This design was run with a modified .lib file in place of the original IHP SG13G2 PDK's. Gate delays, capacitances and power were changed (see the excerpt below), so these are not the results of the original IHP SG13G2. The PDK's .lef, .gds and wire RC files are unchanged.

$ cat src/rtl/iter_alu_if.sv
// Operand/result bundle between the issue stage and iter_alu.
// Optional multiply is controlled by ITER_ALU_MUL_EN inside iter_alu, not here.
// master drives start/a/b/sel; slave returns f/ovf/take_branch/busy/done.
interface iter_alu_if #(
  parameter int WIDTH = 8
);
  logic             start;
  logic [WIDTH-1:0] a;
  logic [WIDTH-1:0] b;
  logic [3:0]       sel;
  logic [WIDTH-1:0] f;
  logic             ovf;
  logic             take_branch;
  logic             busy;
  logic             done;

  modport master (
    output start, a, b, sel,
    input  f, ovf, take_branch, busy, done
  );

  modport slave (
    input  start, a, b, sel,
    output f, ovf, take_branch, busy, done
  );
endinterface

$ cat src/rtl/iter_alu.sv
// Iterative WIDTH-bit ALU: ADD/NOT/AND/OR/SHR/SHL/EQ/NEQ/SUB, plus shift-add MUL when ITER_ALU_MUL_EN is defined.
// Latency start->done: 2 cycles for single-step ops, n+2 for shifts by n, WIDTH+2 for MUL.
// No backpressure: start is only sampled in IDLE; start while busy is dropped, done is a one-cycle pulse.
module iter_alu #(
  parameter int WIDTH = 8
) (
  input  logic      clk,
  input  logic      reset,
  iter_alu_if.slave bus
);
  localparam int SHW = $clog2(WIDTH);
  localparam int CW  = SHW + 1;   // counter must reach WIDTH for MUL

  localparam logic [3:0] OP_ADD = 4'd0;
  localparam logic [3:0] OP_NOT = 4'd1;
  localparam logic [3:0] OP_AND = 4'd2;
  localparam logic [3:0] OP_OR  = 4'd3;
  localparam logic [3:0] OP_SHR = 4'd4;
  localparam logic [3:0] OP_SHL = 4'd5;
  localparam logic [3:0] OP_EQ  = 4'd6;
  localparam logic [3:0] OP_NEQ = 4'd7;
  localparam logic [3:0] OP_SUB = 4'd8;
`ifdef ITER_ALU_MUL_EN
  localparam logic [3:0] OP_MUL = 4'd9;
`endif

  typedef enum logic [1:0] {S_IDLE, S_RUN, S_DONE} state_t;

  state_t           state_q;
  logic [WIDTH-1:0] a_q, b_q, sh_q, f_q;
  logic [3:0]       sel_q;
  logic [CW-1:0]    cnt_q;
  logic             ovf_q, br_q;

  logic [WIDTH-1:0] res_d, add_w, sub_w;
  logic             ovf_d, br_d;

`ifdef ITER_ALU_MUL_EN
  logic [2*WIDTH-1:0] acc_q;
  logic [WIDTH:0]     mul_sum_d;
  logic [2*WIDTH-1:0] acc_d;

  // One shift-add step: conditionally add A into the upper half, then shift the product right.
  always_comb begin
    mul_sum_d = {1'b0, acc_q[2*WIDTH-1:WIDTH]} + (acc_q[0] ? {1'b0, a_q} : '0);
    acc_d     = {mul_sum_d, acc_q[WIDTH-1:1]};
  end
`endif

  // Final result and flags for the latched op; only consumed when the RUN counter reaches zero.
  always_comb begin
    add_w = a_q + b_q;
    sub_w = a_q - b_q;
    res_d = '0;
    ovf_d = 1'b0;
    br_d  = 1'b0;
    case (sel_q)
      OP_ADD: begin
        res_d = add_w;
        ovf_d = (a_q[WIDTH-1] == b_q[WIDTH-1]) && (add_w[WIDTH-1] != a_q[WIDTH-1]);
      end
      OP_NOT: res_d = ~b_q;
      OP_AND: res_d = a_q & b_q;
      OP_OR:  res_d = a_q | b_q;
      OP_SHR, OP_SHL: res_d = sh_q;
      OP_EQ: begin
        res_d = WIDTH'(a_q == b_q);
        br_d  = (a_q == b_q);
      end
      OP_NEQ: begin
        res_d = WIDTH'(a_q != b_q);
        br_d  = (a_q != b_q);
      end
      OP_SUB: begin
        res_d = sub_w;
        ovf_d = (a_q[WIDTH-1] != b_q[WIDTH-1]) && (sub_w[WIDTH-1] != a_q[WIDTH-1]);
      end
`ifdef ITER_ALU_MUL_EN
      OP_MUL: begin
        res_d = acc_q[WIDTH-1:0];
        ovf_d = |acc_q[2*WIDTH-1:WIDTH];
      end
`endif
      default: ;  // illegal opcodes complete with zero result and flags
    endcase
  end

  // Control FSM and datapath: capture on accepted start, iterate in RUN, publish result on RUN->DONE.
  always_ff @(posedge clk) begin
    if (reset) begin
      state_q <= S_IDLE;
      f_q     <= '0;
      ovf_q   <= 1'b0;
      br_q    <= 1'b0;
      cnt_q   <= '0;
    end else begin
      case (state_q)
        S_IDLE: begin
          if (bus.start) begin
            a_q     <= bus.a;
            b_q     <= bus.b;
            sel_q   <= bus.sel;
            sh_q    <= bus.a;
            state_q <= S_RUN;
            if (bus.sel == OP_SHR || bus.sel == OP_SHL) begin
              cnt_q <= {1'b0, bus.b[SHW-1:0]};
`ifdef ITER_ALU_MUL_EN
            end else if (bus.sel == OP_MUL) begin
              cnt_q <= CW'(WIDTH);
`endif
            end else begin
              cnt_q <= '0;
            end
`ifdef ITER_ALU_MUL_EN
            acc_q <= {{WIDTH{1'b0}}, bus.b};
`endif
          end
        end
        S_RUN: begin
          if (cnt_q == '0) begin
            f_q     <= res_d;
            ovf_q   <= ovf_d;
            br_q    <= br_d;
            state_q <= S_DONE;
          end else begin
            cnt_q <= cnt_q - 1'b1;
            // sh_q is don't-care for non-shift ops, so it is stepped unconditionally
            if (sel_q == OP_SHR) begin
              sh_q <= sh_q >> 1;
            end else begin
              sh_q <= sh_q << 1;
            end
`ifdef ITER_ALU_MUL_EN
            acc_q <= acc_d;
`endif
          end
        end
        default: state_q <= S_IDLE;  // DONE lasts exactly one cycle
      endcase
    end
  end

  assign bus.f           = f_q;
  assign bus.ovf         = ovf_q;
  assign bus.take_branch = br_q;
  assign bus.busy        = (state_q != S_IDLE);
  assign bus.done        = (state_q == S_DONE);

endmodule

$ cat src/flat_wrapper.sv
// flat-port wrapper written by rule: the top's interface ports become plain ports
module iter_alu_flat 
#(
  parameter int WIDTH = 8
)
  (clk, reset, bus_start, bus_a, bus_b, bus_sel, bus_f, bus_ovf, bus_take_branch, bus_busy, bus_done);
  iter_alu_if #(.WIDTH(WIDTH)) bus_i ();
  input  logic clk;
  input  logic reset;
  input wire logic [$bits(bus_i.start)-1:0] bus_start;
  input wire logic [$bits(bus_i.a)-1:0] bus_a;
  input wire logic [$bits(bus_i.b)-1:0] bus_b;
  input wire logic [$bits(bus_i.sel)-1:0] bus_sel;
  output wire logic [$bits(bus_i.f)-1:0] bus_f;
  output wire logic [$bits(bus_i.ovf)-1:0] bus_ovf;
  output wire logic [$bits(bus_i.take_branch)-1:0] bus_take_branch;
  output wire logic [$bits(bus_i.busy)-1:0] bus_busy;
  output wire logic [$bits(bus_i.done)-1:0] bus_done;
  assign bus_i.start = bus_start;
  assign bus_i.a = bus_a;
  assign bus_i.b = bus_b;
  assign bus_i.sel = bus_sel;
  assign bus_f = bus_i.f;
  assign bus_ovf = bus_i.ovf;
  assign bus_take_branch = bus_i.take_branch;
  assign bus_busy = bus_i.busy;
  assign bus_done = bus_i.done;
  iter_alu #(.WIDTH(WIDTH)) u_core (.clk(clk), .reset(reset), .bus(bus_i));
endmodule
$ cat config.mk
export PLATFORM = ihp-sg13g2
export DESIGN_NAME = iter_alu_flat
export DESIGN_NICKNAME = d
export VERILOG_FILES = /design/src/rtl/iter_alu_if.sv /design/src/rtl/iter_alu.sv /design/src/flat_wrapper.sv
export SDC_FILE = /design/constraint.sdc
export NUM_CORES = 1
export LEC_CHECK = 0
export BUFFER_PORTS_ARGS = -buffer_cell sg13g2_buf_1
export CAP_MARGIN = 20
export CORE_MARGIN = 35
export CORE_UTILIZATION = 35
export DETAILED_ROUTE_END_ITERATION = 8
export LIB_FILES = /design/modified/sg13g2_stdcell_typ_1p20V_25C.lib
export SETUP_SLACK_MARGIN = 0.15
export SLEW_MARGIN = 20
export SYNTH_ARGS = -nofsm -noshare
export SYNTH_HDL_FRONTEND = slang
export SYNTH_SLANG_ARGS = --single-unit
$ cat constraint.sdc
create_clock -name clk -period 0.93 [get_ports clk]
set_clock_uncertainty 0.05 [all_clocks]
set_input_delay 0.1395 -clock clk [delete_from_list [all_inputs] [get_ports clk]]
set_output_delay 0.1395 -clock clk [all_outputs]
set_load 0.02 [all_outputs]
$ cat ihp-sg13g2_excerpts/config.mk
# Excerpt of ihp-sg13g2/config.mk
# A value set with ?= is a default, which the design's own settings replace.
export DONT_USE_CELLS += \
sg13g2_lgcp_1 \
sg13g2_sighold \
sg13g2_slgcp_1 \
sg13g2_dfrbp_2
export CORE_MARGIN ?= 17.5
export PLACE_DENSITY ?= 0.65
export MIN_ROUTING_LAYER    ?= Metal2
export MAX_ROUTING_LAYER    ?= Metal5
$ cat ihp-sg13g2_excerpts/tech.lef
# Excerpt of ihp-sg13g2/lef/sg13g2_tech.lef
LAYER Metal1
  TYPE ROUTING ;
  DIRECTION HORIZONTAL ;
  PITCH 0.42 ;
  WIDTH 0.16 ;
END Metal1
LAYER Metal2
  TYPE ROUTING ;
  DIRECTION VERTICAL ;
  PITCH 0.48 ;
  WIDTH 0.20 ;
END Metal2
LAYER Metal3
  TYPE ROUTING ;
  DIRECTION HORIZONTAL ;
  PITCH 0.42 ;
  WIDTH 0.20 ;
END Metal3
LAYER Metal4
  TYPE ROUTING ;
  DIRECTION VERTICAL ;
  PITCH 0.48 ;
  WIDTH 0.20 ;
END Metal4
LAYER Metal5
  TYPE ROUTING ;
  DIRECTION HORIZONTAL ;
  PITCH 0.42 ;
  WIDTH 0.20 ;
END Metal5
# Excerpt of ihp-sg13g2/lef/sg13g2_stdcell.lef
SITE CoreSite
  CLASS CORE ;
  SIZE 0.48 BY 3.78 ;
END CoreSite
$ cat ihp-sg13g2_excerpts/setRC.tcl
# Excerpt of ihp-sg13g2/setRC.tcl
# kohm/um and pF/um, for estimates until the routed wires are extracted.
set_layer_rc -layer Metal2 -resistance 2.53519E-03 -capacitance 1.69121E-04
set_layer_rc -layer Metal3 -resistance 1.54329E-03 -capacitance 1.82832E-04
set_layer_rc -layer Metal4 -resistance 6.31424E-04 -capacitance 1.66454E-04
set_layer_rc -layer Metal5 -resistance 6.84051E-04 -capacitance 8.57431E-05
set_wire_rc -signal -resistance 2.07259E-03 -capacitance 1.73072E-04
set_wire_rc -clock -resistance 2.48603E-03 -capacitance 1.44812E-04
$ cat ihp-sg13g2_excerpts/modified/cells.lib
/* modified .lib: these are not the original PDK's values */
/* An excerpt, not the whole library; the values are the modified ones that the flow read. It holds,
   for a selection of cell families, the type with the most instances after synthesis of run 1. It
   also covers part of the worst setup path after synthesis of run 1. Delay tables are given for
   some arcs of that path, cut to the rows and columns near its slews and loads. Further tables are
   examples, with their first few index points only. Other cells, attributes and tables are omitted.
   */
/* /design/modified/sg13g2_stdcell_typ_1p20V_25C.lib (modified) */
library (sg13g2_stdcell_typ_1p20V_25C) {
  delay_model : table_lookup;
  capacitive_load_unit (1,pf);
  leakage_power_unit : "1pW";
  time_unit : "1ns";
  voltage_unit : "1V";
  nom_voltage : 1.2;
  power_lut_template (POWER_7x7ds1) {
    variable_1 : input_transition_time;
    variable_2 : total_output_net_capacitance;
  }
  lu_table_template (TIMING_DELAY_7x7ds1) {
    variable_1 : input_net_transition;
    variable_2 : total_output_net_capacitance;
  }
  power_lut_template (passive_POWER_7x1ds1) {
    variable_1 : input_transition_time;
  }
  cell (sg13g2_a21oi_1) {
    area : 9.072;
    cell_leakage_power : 66.3967;
    pin (Y) {
      direction : "output";
      function : "!((A1*A2)+B1)";
    }
    pin (A1) {
      direction : "input";
      capacitance : 0.00265225;
    }
    pin (A2) {
      direction : "input";
      capacitance : 0.00268355;
    }
    pin (B1) {
      direction : "input";
      capacitance : 0.0025329;
    }
  }
  cell (sg13g2_a21oi_2) {
    area : 14.5152;
    pin (Y) {
      direction : "output";
      function : "!((A1*A2)+B1)";
      timing () {
        related_pin : "A1";
        timing_sense : negative_unate;
        timing_type : combinational;
        cell_rise (TIMING_DELAY_7x7ds1) {
          index_1 ("0.0186, 0.0966");
          index_2 ("0.001, 0.0468");
          values ( \
            "0.0341514, 0.142816", \
            "0.0538383, 0.168714" \
          );
        }
      }
    }
    pin (A1) {
      direction : "input";
      capacitance : 0.00511548;
    }
    pin (A2) {
      direction : "input";
      capacitance : 0.00535065;
    }
    pin (B1) {
      direction : "input";
      capacitance : 0.0049633;
    }
  }
  cell (sg13g2_and2_1) {
    area : 9.072;
    cell_leakage_power : 105.96;
    pin (X) {
      direction : "output";
      function : "(A*B)";
      timing () {
        related_pin : "A";
        timing_sense : positive_unate;
        timing_type : combinational;
        cell_rise (TIMING_DELAY_7x7ds1) {
          index_1 ("0.0186, 0.0966");
          index_2 ("0.001, 0.0234");
          values ( \
            "0.0364636, 0.0742951", \
            "0.054168, 0.0925348" \
          );
        }
      }
    }
    pin (A) {
      direction : "input";
      capacitance : 0.00264426;
    }
    pin (B) {
      direction : "input";
      capacitance : 0.00263756;
    }
  }
  cell (sg13g2_buf_1) {
    area : 7.2576;
    cell_leakage_power : 59.5712;
    pin (X) {
      direction : "output";
      function : "A";
    }
    pin (A) {
      direction : "input";
      capacitance : 0.0027387;
    }
  }
  cell (sg13g2_buf_16) {
    area : 45.36;
    pin (X) {
      direction : "output";
      function : "A";
      timing () {
        related_pin : "A";
        timing_sense : positive_unate;
        timing_type : combinational;
        cell_fall (TIMING_DELAY_7x7ds1) {
          index_1 ("0.0186, 0.0966, 0.174");
          index_2 ("0.001, 0.3744, 0.624");
          values ( \
            "0.0366113, 0.0751448, 0.095881", \
            "0.0580911, 0.097375, 0.11806", \
            "0.0723527, 0.112821, 0.133576" \
          );
        }
      }
    }
    pin (A) {
      direction : "input";
      capacitance : 0.0206304;
    }
  }
  cell (sg13g2_dfrbpq_1) {
    area : 48.9888;
    cell_leakage_power : 214.417;
    pin (Q) {
      direction : "output";
      function : "IQ";
      timing () {
        related_pin : "CLK";
        timing_sense : non_unate;
        timing_type : rising_edge;
        cell_fall (TIMING_DELAY_7x7ds1) {
          index_1 ("0.0186, 0.0966");
          index_2 ("0.001, 0.0234, 0.039");
          values ( \
            "0.101828, 0.138018, 0.160862", \
            "0.12665, 0.162923, 0.185858" \
          );
        }
      }
    }
    pin (CLK) {
      direction : "input";
      capacitance : 0.00362828;
      internal_power () {
        rise_power (passive_POWER_7x1ds1) {
          index_1 ("0.0186, 0.0966");
          values ( \
            "0.0154655, 0.0149247" \
          );
        }
      }
    }
    pin (D) {
      direction : "input";
      capacitance : 0.0018597;
    }
    pin (RESET_B) {
      direction : "input";
      capacitance : 0.00666352;
    }
    ff (IQ,IQN) {
      clear : "RESET_B'";
      clocked_on : "CLK";
      next_state : "D";
    }
  }
  cell (sg13g2_inv_1) {
    area : 5.4432;
    cell_leakage_power : 29.6115;
    pin (Y) {
      direction : "output";
      function : "!(A)";
      timing () {
        related_pin : "A";
        timing_sense : negative_unate;
        timing_type : combinational;
        cell_rise (TIMING_DELAY_7x7ds1) {
          index_1 ("0.0186, 0.0966, 0.174");
          index_2 ("0.001, 0.0234, 0.039");
          values ( \
            "0.0197421, 0.081501, 0.123012", \
            "0.0382401, 0.122284, 0.165448", \
            "0.0474809, 0.154589, 0.202788" \
          );
        }
      }
    }
    pin (A) {
      direction : "input";
      capacitance : 0.00384238;
    }
  }
  cell (sg13g2_mux2_1) {
    area : 18.144;
    cell_leakage_power : 169.974;
    pin (X) {
      direction : "output";
      function : "(!S*A0)+(S*A1)";
      timing () {
        related_pin : "A0";
        timing_sense : positive_unate;
        timing_type : combinational;
        cell_rise (TIMING_DELAY_7x7ds1) {
          index_1 ("0.0186, 0.0966, 0.174");
          index_2 ("0.001, 0.0234, 0.039");
          values ( \
            "0.0388812, 0.0736365, 0.0954825", \
            "0.056359, 0.091278, 0.113171", \
            "0.0682525, 0.103611, 0.125575" \
          );
        }
      }
      internal_power () {
        related_pin : "S";
        rise_power (POWER_7x7ds1) {
          index_1 ("0.0186, 0.0966");
          index_2 ("0.001, 0.0234, 0.039");
          values ( \
            "0.0118906, 0.0123892, 0.0124252", \
            "0.0117709, 0.0122442, 0.0123207" \
          );
        }
      }
    }
    pin (A0) {
      direction : "input";
      capacitance : 0.00350349;
    }
    pin (A1) {
      direction : "input";
      capacitance : 0.00363461;
    }
    pin (S) {
      direction : "input";
      capacitance : 0.00636339;
    }
  }
  cell (sg13g2_nand2_1) {
    area : 7.2576;
    cell_leakage_power : 33.3107;
    pin (Y) {
      direction : "output";
      function : "!(A*B)";
      timing () {
        related_pin : "A";
        timing_sense : negative_unate;
        timing_type : combinational;
        cell_rise (TIMING_DELAY_7x7ds1) {
          index_1 ("0.0186, 0.0966, 0.174");
          index_2 ("0.001, 0.0234");
          values ( \
            "0.013858, 0.0529848", \
            "0.0266604, 0.0790029", \
            "0.0330494, 0.0996179" \
          );
        }
      }
    }
    pin (A) {
      direction : "input";
      capacitance : 0.00285707;
    }
    pin (B) {
      direction : "input";
      capacitance : 0.00294834;
    }
  }
  cell (sg13g2_nor2b_1) {
    area : 9.072;
    cell_leakage_power : 58.6161;
    pin (Y) {
      direction : "output";
      function : "!(A+!B_N)";
    }
    pin (A) {
      direction : "input";
      capacitance : 0.00271884;
    }
    pin (B_N) {
      direction : "input";
      capacitance : 0.00210731;
    }
  }
  cell (sg13g2_nor3_1) {
    area : 9.072;
    pin (Y) {
      direction : "output";
      function : "!(A+B+C)";
      timing () {
        related_pin : "A";
        timing_sense : negative_unate;
        timing_type : combinational;
        cell_fall (TIMING_DELAY_7x7ds1) {
          index_1 ("0.0966, 0.174, 0.3294");
          index_2 ("0.001, 0.0234");
          values ( \
            "0.0472046, 0.100538", \
            "0.0619853, 0.129428", \
            "0.0822744, 0.173354" \
          );
        }
      }
    }
    pin (A) {
      direction : "input";
      capacitance : 0.00280021;
    }
    pin (B) {
      direction : "input";
      capacitance : 0.0028107;
    }
    pin (C) {
      direction : "input";
      capacitance : 0.00269585;
    }
  }
  cell (sg13g2_o21ai_1) {
    area : 9.072;
    cell_leakage_power : 45.5904;
    pin (Y) {
      direction : "output";
      function : "!((A1+A2)*B1)";
      timing () {
        related_pin : "A2";
        timing_sense : negative_unate;
        timing_type : combinational;
        cell_fall (TIMING_DELAY_7x7ds1) {
          index_1 ("0.0966, 0.174");
          index_2 ("0.001, 0.0234");
          values ( \
            "0.0437959, 0.118119", \
            "0.0526899, 0.138356" \
          );
        }
      }
      internal_power () {
        related_pin : "B1";
        rise_power (POWER_7x7ds1) {
          index_1 ("0.0186, 0.0966");
          index_2 ("0.001, 0.0234, 0.039");
          values ( \
            "0.00257195, 0.00335189, 0.00334031", \
            "0.00233903, 0.00299344, 0.00305262" \
          );
        }
      }
    }
    pin (A1) {
      direction : "input";
      capacitance : 0.00451788;
    }
    pin (A2) {
      direction : "input";
      capacitance : 0.0044764;
    }
    pin (B1) {
      direction : "input";
      capacitance : 0.0043009;
    }
  }
  cell (sg13g2_or2_1) {
    area : 9.072;
    cell_leakage_power : 90.767;
    pin (X) {
      direction : "output";
      function : "(A+B)";
      timing () {
        related_pin : "A";
        timing_sense : positive_unate;
        timing_type : combinational;
        cell_rise (TIMING_DELAY_7x7ds1) {
          index_1 ("0.0186, 0.0966");
          index_2 ("0.001, 0.0234, 0.039");
          values ( \
            "0.028747, 0.0623939, 0.0845447", \
            "0.0477005, 0.0816143, 0.103792" \
          );
        }
      }
    }
    pin (A) {
      direction : "input";
      capacitance : 0.00224656;
    }
    pin (B) {
      direction : "input";
      capacitance : 0.00209038;
    }
  }
  cell (sg13g2_tiehi) {
    area : 7.2576;
    cell_leakage_power : 30.775;
    pin (L_HI) {
      direction : "output";
      function : "1";
    }
  }
  cell (sg13g2_xor2_1) {
    area : 14.5152;
    cell_leakage_power : 105.346;
    pin (X) {
      direction : "output";
      function : "(A^B)";
      timing () {
        related_pin : "A";
        timing_sense : non_unate;
        timing_type : combinational;
        cell_rise (TIMING_DELAY_7x7ds1) {
          index_1 ("0.0186, 0.0966");
          index_2 ("0.001, 0.0234");
          values ( \
            "0.0328867, 0.106774", \
            "0.0489102, 0.12531" \
          );
        }
      }
    }
    pin (A) {
      direction : "input";
      capacitance : 0.00608999;
    }
    pin (B) {
      direction : "input";
      capacitance : 0.00544375;
    }
  }
}
# results with the modified .lib
# Word-level counts from Yosys, hierarchy flattened
# Cells that the tools add are included.
[word_totals] regBits=44 elab_cells=65 out_inout_bits=12 inputBits=23
[op_classes] reduce_logical=14 n_eq_ne=21 addsub=3 n_mux=14 bitwise_logic=4
[op_table] operator="8-bit case mux with 8 select lines" count=1
[op_table] operator="4-bit by 3-bit equality test with 1-bit output, second input constant" count=6
[op_table] operator="8-bit 2-to-1 mux" count=3
[op_table] operator="8-bit case mux with 2 select lines" count=1
[op_table] operator="8-bit adder" count=1
[op_table] operator="8-bit bitwise AND" count=1
[op_table] operator="4-bit by 2-bit equality test with 1-bit output, second input constant" count=2
[op_table] operator="8-bit equality test" count=1
[op_table] operator="4-bit zero test" count=2
[op_table] operator="4-bit 2-to-1 mux" count=2
[op_table] operator="8-bit inequality test" count=1
[op_table] operator="8-bit inverter" count=1
[op_table] operator="8-bit bitwise OR" count=1
[op_table] operator="4-bit case mux with 2 select lines" count=1
[op_table] operator="8-bit subtractor" count=1
[op_table] operator="3-bit AND reduction" count=2
[op_table] operator="4-bit by 1-bit equality test with 1-bit output, second input constant" count=1
[op_table] operator="4-bit equality test, second input constant" count=1
[op_table] operator="2-bit 2-to-1 mux" count=2
[op_table] operator="2-bit inequality test, second input constant" count=2
[op_table] operator="1-bit case mux with 2 select lines" count=2
[op_table] operator="2-bit case mux with 2 select lines" count=1
[op_table] operator="2-bit AND reduction" count=2
[op_table] operator="4-bit AND reduction" count=1
[op_table] operator="13 further kinds" count=17

# Logic depth before layout (Yosys ltp)
# Gate-level depths: netlist of run 1.
[logic_depth] word_depth=5 mapped_depth=11 mapped_depth_nobuf=7

# Least setup slack after synthesis of run 1
# Ideal clock, no wire load.
[synth_timing] path_type="register to register" start="reg u_core.b_q[0]" end="reg u_core.f_q[7] (netlist: u_core.bus.f[7])" n_path_buf=1 t_arrival_ns=0.752 period_less_slack_ns=0.880 required_time_ns=0.801 setup_ns=0.079 path_stages_with_launch=9 slack_ns=0.050 path_cell_list="dfrbpq_1 > buf_16 > a21o_1 > a221oi_1 > nor3_1 > nor4_2 > o21ai_1 > a21o_1 > a21oi_2"
[synth_between] elab_chain_cells=2 elab_cells_between_ends=3 cone_classes="2 x add/sub; 1 x mux"
[synth_lines] item="start: declaration" line="iter_alu.sv:30" text="logic [WIDTH-1:0] a_q, b_q, sh_q, f_q;"
[synth_lines] item="start signal: assignment" line="iter_alu.sv:101" text="b_q <= bus.b;"
[synth_lines] item="8-bit subtractor or 8-bit adder (tied branches)" line="iter_alu.sv:53, iter_alu.sv:52"
[synth_lines] item="8-bit case mux with 8 select lines *" line="iter_alu.sv:57" text="case (sel_q)"
[synth_lines] item="end signal: assignment" line="iter_alu.sv:121" text="f_q <= res_d;"
[synth_lines] item="end: declaration" line="iter_alu.sv:30"
# Every way passes the cells marked *; elsewhere a longest branch is shown, timed or not.
# A chain may end at the register's enable or synchronous reset.

# Final worst setup path of run 1
[layout_timing] start="reg u_core.a_q[0]" end="reg u_core.f_q[6] (netlist: u_core.bus.f[6])"
[layout_between] elab_chain_cells=2 elab_cells_between_ends=3 cone_classes="2 x add/sub; 1 x mux"
[layout_lines] item="start: declaration" line="iter_alu.sv:30"
[layout_lines] item="start signal: assignment" line="iter_alu.sv:100" text="a_q <= bus.a;"
[layout_lines] item="8-bit subtractor or 8-bit adder (tied branches)" line="iter_alu.sv:53, iter_alu.sv:52"
[layout_lines] item="8-bit case mux with 8 select lines *" line="iter_alu.sv:57"
# Marked as above.

# Use of the excerpt's cells after synthesis of run 1
[synth_cells_by_type] lib_cell="dfrbpq_1" count=44 area_um2=2155.5
[synth_cells_by_type] lib_cell="o21ai_1" count=36 area_um2=326.6
[synth_cells_by_type] lib_cell="nand2_1" count=34 area_um2=246.8
[synth_cells_by_type] lib_cell="a21oi_1" count=29 area_um2=263.1
[synth_cells_by_type] lib_cell="mux2_1" count=26 area_um2=471.7
[synth_cells_by_type] lib_cell="buf_1" count=19 area_um2=137.9
[synth_cells_by_type] lib_cell="inv_1" count=19 area_um2=103.4
[synth_cells_by_type] lib_cell="nor2b_1" count=16 area_um2=145.2
[synth_cells_by_type] lib_cell="and2_1" count=11 area_um2=99.8
[synth_cells_by_type] lib_cell="nor3_1" count=11 area_um2=99.8
[synth_cells_by_type] lib_cell="xor2_1" count=10 area_um2=145.2
[synth_cells_by_type] lib_cell="or2_1" count=4 area_um2=36.3
[synth_cells_by_type] lib_cell="a21oi_2" count=2 area_um2=29.0
[synth_cells_by_type] lib_cell="buf_16" count=1 area_um2=45.4
[synth_cells_by_type] lib_cell="tiehi" count=1 area_um2=7.3
[synth_cells_by_type] lib_cell="types not in the excerpt (24)" count=128 area_um2=1494.7
[synth_cells_by_type] lib_cell="total" count=391 area_um2=5807.5

# Worst setup path after synthesis of run 1, arc by arc
# Ideal clock, no wire load.
[synth_launch] path_type="register to register" launch_clock_arrival_ns=0.0000
[synth_path_arcs] lib_cell="dfrbpq_1" arc="CLK -> Q" edges="rise -> fall" in_slew_ns=0.0000 fanout=1 load_cap_pF=0.0203 arc_delay_ns=0.1270 t_out_ns=0.1270
[synth_path_arcs] lib_cell="buf_16" arc="A -> X" edges="fall -> fall" in_slew_ns=0.0460 fanout=10 load_cap_pF=0.0292 arc_delay_ns=0.0471 t_out_ns=0.1742
[synth_path_arcs] lib_cell="a21o_1" arc="A2 -> X" edges="fall -> fall" in_slew_ns=0.0130 fanout=3 load_cap_pF=0.0078 arc_delay_ns=0.0944 t_out_ns=0.2685
[synth_path_arcs] lib_cell="a221oi_1" arc="B2 -> Y" edges="fall -> rise" in_slew_ns=0.0332 fanout=2 load_cap_pF=0.0056 arc_delay_ns=0.1228 t_out_ns=0.3913
[synth_path_arcs] lib_cell="nor3_1" arc="A -> Y" edges="rise -> fall" in_slew_ns=0.1112 fanout=1 load_cap_pF=0.0053 arc_delay_ns=0.0608 t_out_ns=0.4521
[synth_path_arcs] lib_cell="nor4_2" arc="B -> Y" edges="fall -> rise" in_slew_ns=0.0395 fanout=2 load_cap_pF=0.0070 arc_delay_ns=0.1194 t_out_ns=0.5715
[synth_path_arcs] lib_cell="o21ai_1" arc="A2 -> Y" edges="rise -> fall" in_slew_ns=0.0971 fanout=1 load_cap_pF=0.0024 arc_delay_ns=0.0486 t_out_ns=0.6201
[synth_path_arcs] lib_cell="a21o_1" arc="A2 -> X" edges="fall -> fall" in_slew_ns=0.0292 fanout=1 load_cap_pF=0.0052 arc_delay_ns=0.0934 t_out_ns=0.7136
[synth_path_arcs] lib_cell="a21oi_2" arc="A1 -> Y" edges="fall -> rise" in_slew_ns=0.0271 fanout=1 load_cap_pF=0.0018 arc_delay_ns=0.0383 t_out_ns=0.7519
[synth_capture] t_arrival_ns=0.7519 required_time_ns=0.8014 slack_ns=0.0495

# results with the modified .lib
==> results_dict.tcl, run 1 <==
set metrics [dict create \
    rr_worst_depth 9 \
    hpwl_um 10900 \
    top_area_cell_type_share_of_the_netlist_area 0.371 \
    setup.worst_path.start_class "register" \
    cts_made_buffers 9 \
    maxCapViolations 0 \
    data_required_time_of_the_worst_path_ns 0.94 \
    r2r_end "u_core.bus.f[6]$_SDFFE_PP0P_" \
    finish.utilization 0.453 \
    synth_top_cell_by_area "dfrbpq_1" \
    vias_per_cell 5.92 \
    final.fill_count 995 \
    crit_type "reg2reg" \
    placement_rows 33 \
    grt-ovfl-total 0 \
    fanout_violations 0 \
    die_area_mm2 0.0395 \
    startpoint "u_core.a_q[0]$_DFFE_PP_" \
    rr_startpoint "u_core.a_q[0]$_DFFE_PP_" \
    report.final.slew_viol_count 0 \
    grt_setup_unrepaired "yes" \
    setup.worst_path.end_class "register" \
    wirelength_um 14300 \
    timing.hold.worst_endpoint "u_core.b_q[4]$_DFFE_PP_" \
    grt_most_used_layer "Metal2" \
    global_route.usage.metal3 0.0797 \
    vdd_drop_max_mv 13.0 \
    data_arrival_time_of_the_critical_path_ns 0.94 \
    yosysUniqueCellTypes 39 \
    grt_pass1_vias 3193 \
    yosys_register_bits 44 \
    achievable-frequency_mhz 1080 \
    floorplan.core_area_mm2 0.0160 \
    clk_latency_ns 0.14 \
    synth.cell_area_mm2 0.00581 \
    detailed_routing_iterations_pass_1 5 \
    grt_first_pass_wirelength_um 21200 \
    critical_path.max_fanout 3 \
    synth_warnings 1 \
    worst_pin_slew_ns 0.162 \
    count_of_nets_after_finishing 576 \
    antenna_violation_net_count_after_detailed_routing 0 \
    totalNegativeSetupSlack_ns 0 \
    setup_slack_ns 0.00625 \
    hp-start "bus_b[4]" \
    i_o_buffers 34 \
    status "finished clean" \
    start_util 0.362 \
    cts-root-buf "buf_4" \
    tap-cell-count 0 \
    finalHoldViolCount 0 \
    grt.total_usage 0.0474 \
    detail_route.wl_per_cell_um 25.7 \
    diode_insertion_count_for_antenna_repair 0 \
    ctsHtreeMaxLevel 3 \
    place_ws_ns -0.0353 \
    area_growth_syn_to_layout_pct 25.2 \
    ys_dominant_reg_cell "dfrbpq_1" \
    cts-root-to-sink-buffers 2 \
    die-height_um 199 \
    clock_tree_from_tritoncts "built" \
    pwr_density_cell_mw_per_mm2 1290 \
    synth-seq-area-share 0.371 \
    clock_sinks 44 \
    whs_path_depth 2 \
    drive_gt1_frac 0.178 \
    commonest_cells_after_routing_fill_and_taps_aside "buf_1, tiehi, o21ai_1" \
    mapped_cells 391 \
    grt_max_degree 9 \
    p_leak_nw 305 \
    dieWidth_um 199 \
    biggest_area_contributors_in_the_synthesized_netlist "dfrbpq_1, mux2_1, o21ai_1" \
    total_via_count_in_the_routed_design 3300 \
    routing_usage_on_metal4 0.000556 \
    boundaryPins 35 \
    finalSetupViolCount 0 \
    layout.cells.most_common "buf_1" \
    timing.final.crit_share 0.993 \
    cts.reportedPaths.clkPinSlew_ns 0.03 \
    regToRegSetupSlack_ns 0.006 \
    antenna_violations_before_repair 0 \
    syn-mean-instance-area_um2 14.9 \
    max-slew-margin-rel 0.935 \
    fin_crit_ns 0.924 \
    grt.metal2_usage 0.113 \
    min_path_type "in2reg" \
    drt-initial-drc-count 190 \
    post_detailed_route_drc_marker_count 0 \
    finalWeightedCongestion 0.504 \
]
-- Yosys cell counts, drive strengths merged, types with 9 or more instances --
cell type	n
dfrbpq	44
o21ai	36
nand2	35
buf	34
a21oi	31
mux2	27
inv	20
nor2	17
nor2b	17
a221oi	15
nor3	15
and2	11
nand2b	11
a22oi	10
nand3	10
xor2	10
a21o	9
-- stage by stage --
stage / instance area (um^2) / power (mW) / hold WS [ns] / instances
finish: 7270 / 9.35 / 0.0529 / 557
global route: 7270 / 9.72 / 0.0395 / 557
CTS: 7020 / 9.06 / 0.0465 / 542
detailed placement: 6520 / 7.51 / 0.145 / 498
global placement: 6520 / 7.47 / 0.137 / 498
floorplan: 6150 / 6.84 / 0.127 / 434
-- worst max-delay path, stage by stage (launching register included) --
cell      delay (ns)
dfrbpq_2        0.13
a21o_1          0.10
a221oi_1        0.07
buf_2           0.06
nor3_2          0.11
nor2_2          0.05
xnor2_1         0.06
a221oi_1        0.12
buf_2           0.06
o21ai_1         0.04
-- kinds of logic (layout without fill, tap and decap cells) --
group,after synthesis,count (layout),share of synthesized area
and+or+nand+nor,146,146,0.235
other,1,44,0.00125
buffers and inverters,54,177,0.0809
xor gates and xnor gates,18,18,0.0450
AOI/OAI and AO/OA,101,101,0.182
muxes,27,27,0.0847
DFF,44,44,0.371
-- cell type report --
| cell class | instances | area, um^2 | share of cell area |
|---|---|---|---|
| Tie cell | 44 | 319 | 0.0439 |
| Clock inverter | 4 | 21.8 | 0.00299 |
| Clock buffer | 11 | 145 | 0.0200 |
| Sequential cell | 44 | 2170 | 0.299 |
| Multi-Input combinational cell | 292 | 3320 | 0.456 |
| Timing Repair Buffer | 142 | 1180 | 0.162 |
| Inverter | 20 | 114 | 0.0157 |
-- how the worst max path moves through the flow --
stage | endpoint | slack, ns
detailed placement | u_core.bus.ovf$_SDFFE_PP0P_ | -0.04
global placement | u_core.bus.ovf$_SDFFE_PP0P_ | -0.03
global route | u_core.bus.f[6]$_SDFFE_PP0P_ | -0.04
floorplan | u_core.bus.f[7]$_SDFFE_PP0P_ | 0.09
finish | u_core.bus.f[6]$_SDFFE_PP0P_ | 0.006
CTS | u_core.bus.ovf$_SDFFE_PP0P_ | 0.02
-- registers in the layout, indices dropped and copies added (netlist names), 2 cells and up --
| name | cells |
|---|---|
| u_core.b_q | 8 |
| u_core.sel_q | 4 |
| u_core.a_q | 8 |
| u_core.cnt_q | 4 |
| u_core.state_q | 2 |
| u_core.sh_q | 8 |
| u_core.bus.f | 8 |
-- routing by layer --
metal | vias up | wire (um)
Metal1 | 1690 | -
Metal2 | 1496 | 7170
Metal3 | 109 | 6490
Metal4 | 5 | 614
Metal5 | - | 28
-- what timing repair did --
item / in CTS / in global routing
setup buffers: 29 / 15
endpoints found under the setup margin: 16 / 19
pin swaps: 20 / 22
hold buffers: 0 / 0
gates resized for setup: 23 / 39
-- report_power, final --
part | internal (mW) | total, mW | switching (mW)
registers | 4.25 | 4.50 | 0.249
clock network | 0.601 | 1.16 | 0.563
logic | 2.12 | 3.69 | 1.57
(Power assumes the default switching activity.)
==> run 2, diff against run 1 <==
CELL_PAD_IN_SITES_DETAIL_PLACEMENT = 0   (was not set)
CELL_PAD_IN_SITES_GLOBAL_PLACEMENT = 1   (was not set)
CTS_CLUSTER_DIAMETER = 50   (was not set)
PLACE_DENSITY_LB_ADDON = 0.1   (was not set)
# results with the modified .lib
==> run 2 against run 1 <==
Net effect: via count decreased by 4.4%; count of clock-buffer cells in the layout increased by 1; sequential power about the same; hold slack got worse by 0.0040 ns; combinational power decreased by 7.3%; critical path type unchanged; critical endpoint is now u_core.bus.f[7]$_SDFFE_PP0P_.
==> results_dict.tcl, run 2 (same netlist as run 1, synthesis figures left out) <==
set metrics [dict create \
    diode_insertion_count_for_antenna_repair 0 \
    total_via_count_in_the_routed_design 3156 \
    critical_path.max_fanout 4 \
    dpl_cell_area_mm2 0.00653 \
    area_growth_syn_to_layout_pct 22.8 \
    final_cell_area_mm2 0.00713 \
    grt_max_degree 9 \
    cts.reportedPaths.clkPinSlew_ns 0.04 \
    timing.final.crit_share 0.991 \
    end_point_of_the_critical_path "u_core.bus.f[7]$_SDFFE_PP0P_" \
    min_path_type "in2reg" \
    clk_latency_ns 0.14 \
    placement_rows 33 \
    final.fill_count 1059 \
    ctsHtreeMaxLevel 3 \
    wirelength_um 14600 \
    die-height_um 199 \
    grt_first_pass_wirelength_um 21900 \
    report.final.slew_viol_count 0 \
    tap-cell-count 0 \
    detail_route.wl_per_cell_um 26.6 \
    boundaryPins 35 \
    regToRegSetupSlack_ns 0.008 \
    layout.cells.most_common "buf_1" \
    pwr_density_cell_mw_per_mm2 1290 \
    setup.worst_path.end_class "register" \
    ctsHoldBuffers 0 \
    instances_no_fill 551 \
    rr_worst_depth 9 \
    finalWeightedCongestion 0.488 \
    r2r_end "u_core.bus.f[7]$_SDFFE_PP0P_" \
    drive_gt1_frac 0.143 \
    post_detailed_route_drc_marker_count 0 \
    commonest_cells_after_routing_fill_and_taps_aside "buf_1, tiehi, o21ai_1" \
    cts_made_buffers 9 \
    grt-ovfl-total 0 \
    fin_crit_ns 0.922 \
    die_area_mm2 0.0395 \
    crit_type "reg2reg" \
    data_arrival_time_of_the_critical_path_ns 0.93 \
    clock_sinks 44 \
    rr_startpoint "u_core.a_q[0]$_DFFE_PP_" \
    fanout_violations 0 \
    floorplan.core_area_mm2 0.0160 \
    data_required_time_of_the_worst_path_ns 0.94 \
    antenna_violations_before_repair 0 \
    finalHoldViolCount 0 \
    antenna_violation_net_count_after_detailed_routing 0 \
    count_of_nets_after_finishing 569 \
    worst_pin_slew_ns 0.190 \
    max-slew-margin-rel 0.924 \
    grt_setup_unrepaired "yes" \
    totalNegativeSetupSlack_ns 0 \
    cts-root-buf "buf_4" \
    p_leak_nw 301 \
    grt_pass1_vias 3216 \
    clock_tree_from_tritoncts "built" \
    cts-root-to-sink-buffers 2 \
    number_of_placed_cells_counting_well_taps 501 \
    grt.total_usage 0.0498 \
    fin_worst_hold_slack_ns 0.0489 \
    finish.utilization 0.444 \
    status "finished clean" \
    maxCapViolations 0 \
    hpwl_um 11500 \
    dieWidth_um 199 \
    drt-initial-drc-count 157 \
    achievable-frequency_mhz 1090 \
    finalSetupViolCount 0 \
    detailed_routing_iterations_pass_1 4 \
    vias_per_cell 5.73 \
    startpoint "u_core.a_q[0]$_DFFE_PP_" \
    setup.worst_path.start_class "register" \
    start_util 0.362 \
    i_o_buffers 34 \
    vdd_drop_max_mv 52.0 \
]
==> run 2: changes by cell type in the layout (fill, tap and decap cells not counted), sizes merged <==
| cell | before | now |
|---|---|---|
| buf | 153 | 147 |
==> run 2: worst max-delay path, stage by stage (launching register included) <==
cell and delay (ns):
dfrbpq_2 0.13, a21o_1 0.10, buf_1 0.05, a221oi_1 0.13, buf_1 0.07, nor3_2 0.03
nor4_2 0.09, o21ai_1 0.06, a21o_1 0.09, a21oi_2 0.04
==> run 2: worst min path at each step <==
| stage | startpoint | to | cells after the start | slack [ns] |
|---|---|---|---|---|
| floorplan | u_core.sh_q[7]$_DFFE_PP_ | u_core.sh_q[7]$_DFFE_PP_ | 2 | 0.13 |
| global placement | u_core.sh_q[7]$_DFFE_PP_ | u_core.sh_q[7]$_DFFE_PP_ | 2 | 0.14 |
| detailed placement | u_core.bus.take_branch$_SDFFE_PP0P_ | u_core.bus.take_branch$_SDFFE_PP0P_ | 2 | 0.14 |
| CTS | bus_b[7] | u_core.b_q[7]$_DFFE_PP_ | 2 | 0.05 |
| global route | bus_sel[0] | u_core.sel_q[0]$_DFFE_PP_ | 2 | 0.04 |
| finish | bus_b[7] | u_core.b_q[7]$_DFFE_PP_ | 2 | 0.05 |
==> run 2: report_power, final <==
part	switching, mW	total (mW)	internal [mW]
registers	0.262	4.53	4.27
logic	1.49	3.42	1.93
clock network	0.608	1.23	0.621
==> run 2: area by class of cell <==
cell class | count | area [um^2] | share of cell area
Tie cell | 44 | 319 | 0.0448
Inverter | 20 | 116 | 0.0163
Multi-Input combinational cell | 292 | 3280 | 0.460
Clock buffer | 12 | 152 | 0.0214
Sequential cell | 44 | 2180 | 0.306
Clock inverter | 4 | 21.8 | 0.00305
Timing Repair Buffer | 135 | 1060 | 0.148
==> run 2: metrics by stage <==
stage / power [mW] / setup WS [ns]
3_5_place_dp: 7.55 / 0.00229
6_report: 9.18 / 0.00846
3_3_place_gp: 7.55 / 0.0104
2_1_floorplan: 6.84 / 0.0876
5_1_grt: 9.57 / -0.0666
4_1_cts: 9.07 / 0.0321
==> run 2: timing repair <==
action	in CTS	in global routing
gates resized for setup	27	16
setup buffers	27	7
endpoints found under the setup margin	33	22
pin swaps	24	18
gates cloned	0	0
==> run 2: metal layers <==
metal / track usage / up-vias / wire (um)
Metal4: 0 / 0 / 342
Metal1: - / 1679 / -
Metal3: 0.0843 / 57 / 6690
Metal2: 0.118 / 1420 / 7600
Metal5: 0 / - / 0
==> run 3, diff against run 2 <==
==> constraint.sdc (replaced) <==
create_clock -name clk -period 0.93 [get_ports clk]
set_clock_uncertainty 0.05 [all_clocks]
set_input_delay 0 -clock clk [delete_from_list [all_inputs] [get_ports clk]]
set_output_delay 0 -clock clk [all_outputs]
set_load 0.02 [all_outputs]
# results with the modified .lib
==> run 3 against run 2 <==
Net effect: global-route usage rose by 0.066 points; fmax rose by 2.7%; first-iteration DRC count fell by 20%; sequential share of layout area fell by 2.0 points; via count rose by 4.8%; critical path type unchanged; critical endpoint is now u_core.bus.f[6]$_SDFFE_PP0P_.
==> results_dict.tcl, run 3 (same netlist as run 1, synthesis figures left out) <==
set metrics [dict create \
    start_util 0.362 \
    critical_path.max_fanout 3 \
    r2r_end "u_core.bus.f[6]$_SDFFE_PP0P_" \
    setup.worst_path.end_class "register" \
    worst_pin_slew_ns 0.183 \
    timing.final.crit_share 0.965 \
    max_stage_delay_ns 0.13 \
    crit_type "reg2reg" \
    cts.reportedPaths.clkPinSlew_ns 0.03 \
    boundaryPins 35 \
    critical-path-top-cell-by-count "a221oi_1" \
    total_via_count_in_the_routed_design 3308 \
    end_point_of_the_critical_path "u_core.bus.f[6]$_SDFFE_PP0P_" \
    finalWeightedCongestion 0.486 \
    setup.worst_path.start_class "register" \
    status "finished clean" \
    slowest_stage "dfrbpq_2" \
    post_detailed_route_drc_marker_count 0 \
    area_growth_syn_to_layout_pct 31.4 \
    antenna_violations_before_repair 0 \
    min_path_type "in2reg" \
    vdd_drop_max_mv 12.6 \
    die-height_um 199 \
    detailroute.wirelength.metal4_um 289 \
    startpoint "u_core.b_q[0]$_DFFE_PP_" \
    cts-root-to-sink-buffers 2 \
    clk_latency_ns 0.14 \
    detail_route.wl_per_cell_um 25.6 \
    floorplan.core_area_mm2 0.0160 \
    vias_per_cell 5.65 \
    pwr_density_cell_mw_per_mm2 1230 \
    detailroute.wirelength.metal3_um 6850 \
    wirelength_um 15000 \
    count_of_nets_after_finishing 605 \
    whs_path_depth 3 \
    antenna_violation_net_count_after_detailed_routing 0 \
    rr_worst_depth 8 \
    fanout_violations 0 \
    fin_crit_ns 0.897 \
    placement_rows 33 \
    commonest_cells_after_routing_fill_and_taps_aside "buf_1, tiehi, o21ai_1" \
    grt_first_pass_wirelength_um 22400 \
    drive_gt1_frac 0.152 \
    tap-cell-count 0 \
    achievable-frequency_mhz 1110 \
    grt_pass1_vias 3331 \
    rr_startpoint "u_core.b_q[0]$_DFFE_PP_" \
    detailed_routing_iterations_pass_1 4 \
    diode_insertion_count_for_antenna_repair 0 \
    grt.total_usage 0.0505 \
    finish.utilization 0.475 \
    p_leak_nw 291 \
    layout.cells.most_common "buf_1" \
    grt_setup_unrepaired "yes" \
    max-slew-margin-rel 0.927 \
    regToRegSetupSlack_ns 0.03 \
    maxCapViolations 0 \
    report.final.slew_viol_count 0 \
    clock_sinks 44 \
    ctsHtreeMaxLevel 3 \
    data_arrival_time_of_the_critical_path_ns 0.91 \
    clock_tree_from_tritoncts "built" \
    totalNegativeSetupSlack_ns 0 \
    i_o_buffers 34 \
    finalSetupViolCount 0 \
    finalHoldViolCount 0 \
    cts_made_buffers 9 \
    cts-root-buf "buf_4" \
    grt_max_degree 9 \
    dieWidth_um 199 \
    critical_path.cell_chain "a21o_1 > a221oi_1 > buf_2 > nor3_2 > nor2_2 > xnor2_1 > a221oi_1 > o21ai_1" \
    metal2Wirelength_um 7850 \
    die_area_mm2 0.0395 \
    hpwl_um 11600 \
    grt-ovfl-total 0 \
    drt-initial-drc-count 125 \
    data_required_time_of_the_worst_path_ns 0.94 \
]
-- run 3: changes by cell type in the layout (fill, tap and decap cells not counted), sizes merged --
cell	previous run	this run
buf	147	162
dlygate4sd3	0	20
-- run 3: stage by stage --
stage	total power [mW]	hold slack, ns	instances	setup WS [ns]	cell area, um^2
final	9.39	0.0166	586	0.0329	7630
after global routing	9.80	0.0333	586	-0.0183	7630
after CTS	9.17	0.0190	568	0.0348	7360
after detailed placement	7.55	0.0553	502	0.000224	6530
after global placement	7.55	0.0552	502	0.0101	6530
after floorplan	6.84	0.0203	434	0.0876	6150
-- run 3: power by group --
| group | switching, mW | internal, mW |
|---|---|---|
| registers | 0.253 | 4.28 |
| logic | 1.56 | 2.14 |
| clock network | 0.551 | 0.601 |
-- run 3: worst min-delay path by stage --
stage | from | slack, ns | end
2_1_floorplan | bus_a[0] | 0.02 | u_core.a_q[0]$_DFFE_PP_
3_3_place_gp | bus_sel[0] | 0.06 | u_core.sel_q[0]$_DFFE_PP_
3_5_place_dp | bus_b[3] | 0.06 | u_core.b_q[3]$_DFFE_PP_
4_1_cts | reset | 0.02 | u_core.bus.take_branch$_SDFFE_PP0P_
5_1_grt | reset | 0.03 | u_core.bus.take_branch$_SDFFE_PP0P_
6_report | reset | 0.02 | u_core.bus.take_branch$_SDFFE_PP0P_
-- run 3: critical path: cells and delay by family (launching register included) --
kind | cells | cell delay [ns]
xor gates and xnor gates | 1 | 0.06
DFF | 1 | 0.13
AOI/OAI and AO/OA | 4 | 0.33
buffers and inverters | 1 | 0.06
and+or+nand+nor | 2 | 0.19
-- run 3: area by class of cell --
type                            instances  area [um^2]
Inverter                               20          114
Multi-Input combinational cell        292         3300
Sequential cell                        44         2190
Clock buffer                           11          145
Fill cell                            1032         8420
Timing Repair Buffer                  171         1540
Tie cell                               44          319
Clock inverter                          4         21.8
-- run 3: repair_timing --
item                                    in CTS  in global routing
endpoints found under the hold margin       28                  0
pin swaps                                   24                 29
setup buffers                               31                 18
hold buffers                                20                  0
endpoints found under the setup margin      17                 36
gates resized for setup                     26                 30
-- run 3: metal layers --
metal   track usage  part of all wire
Metal5            0                 0
Metal4            0             0.019
Metal3       0.0846              0.46
Metal2        0.121              0.52
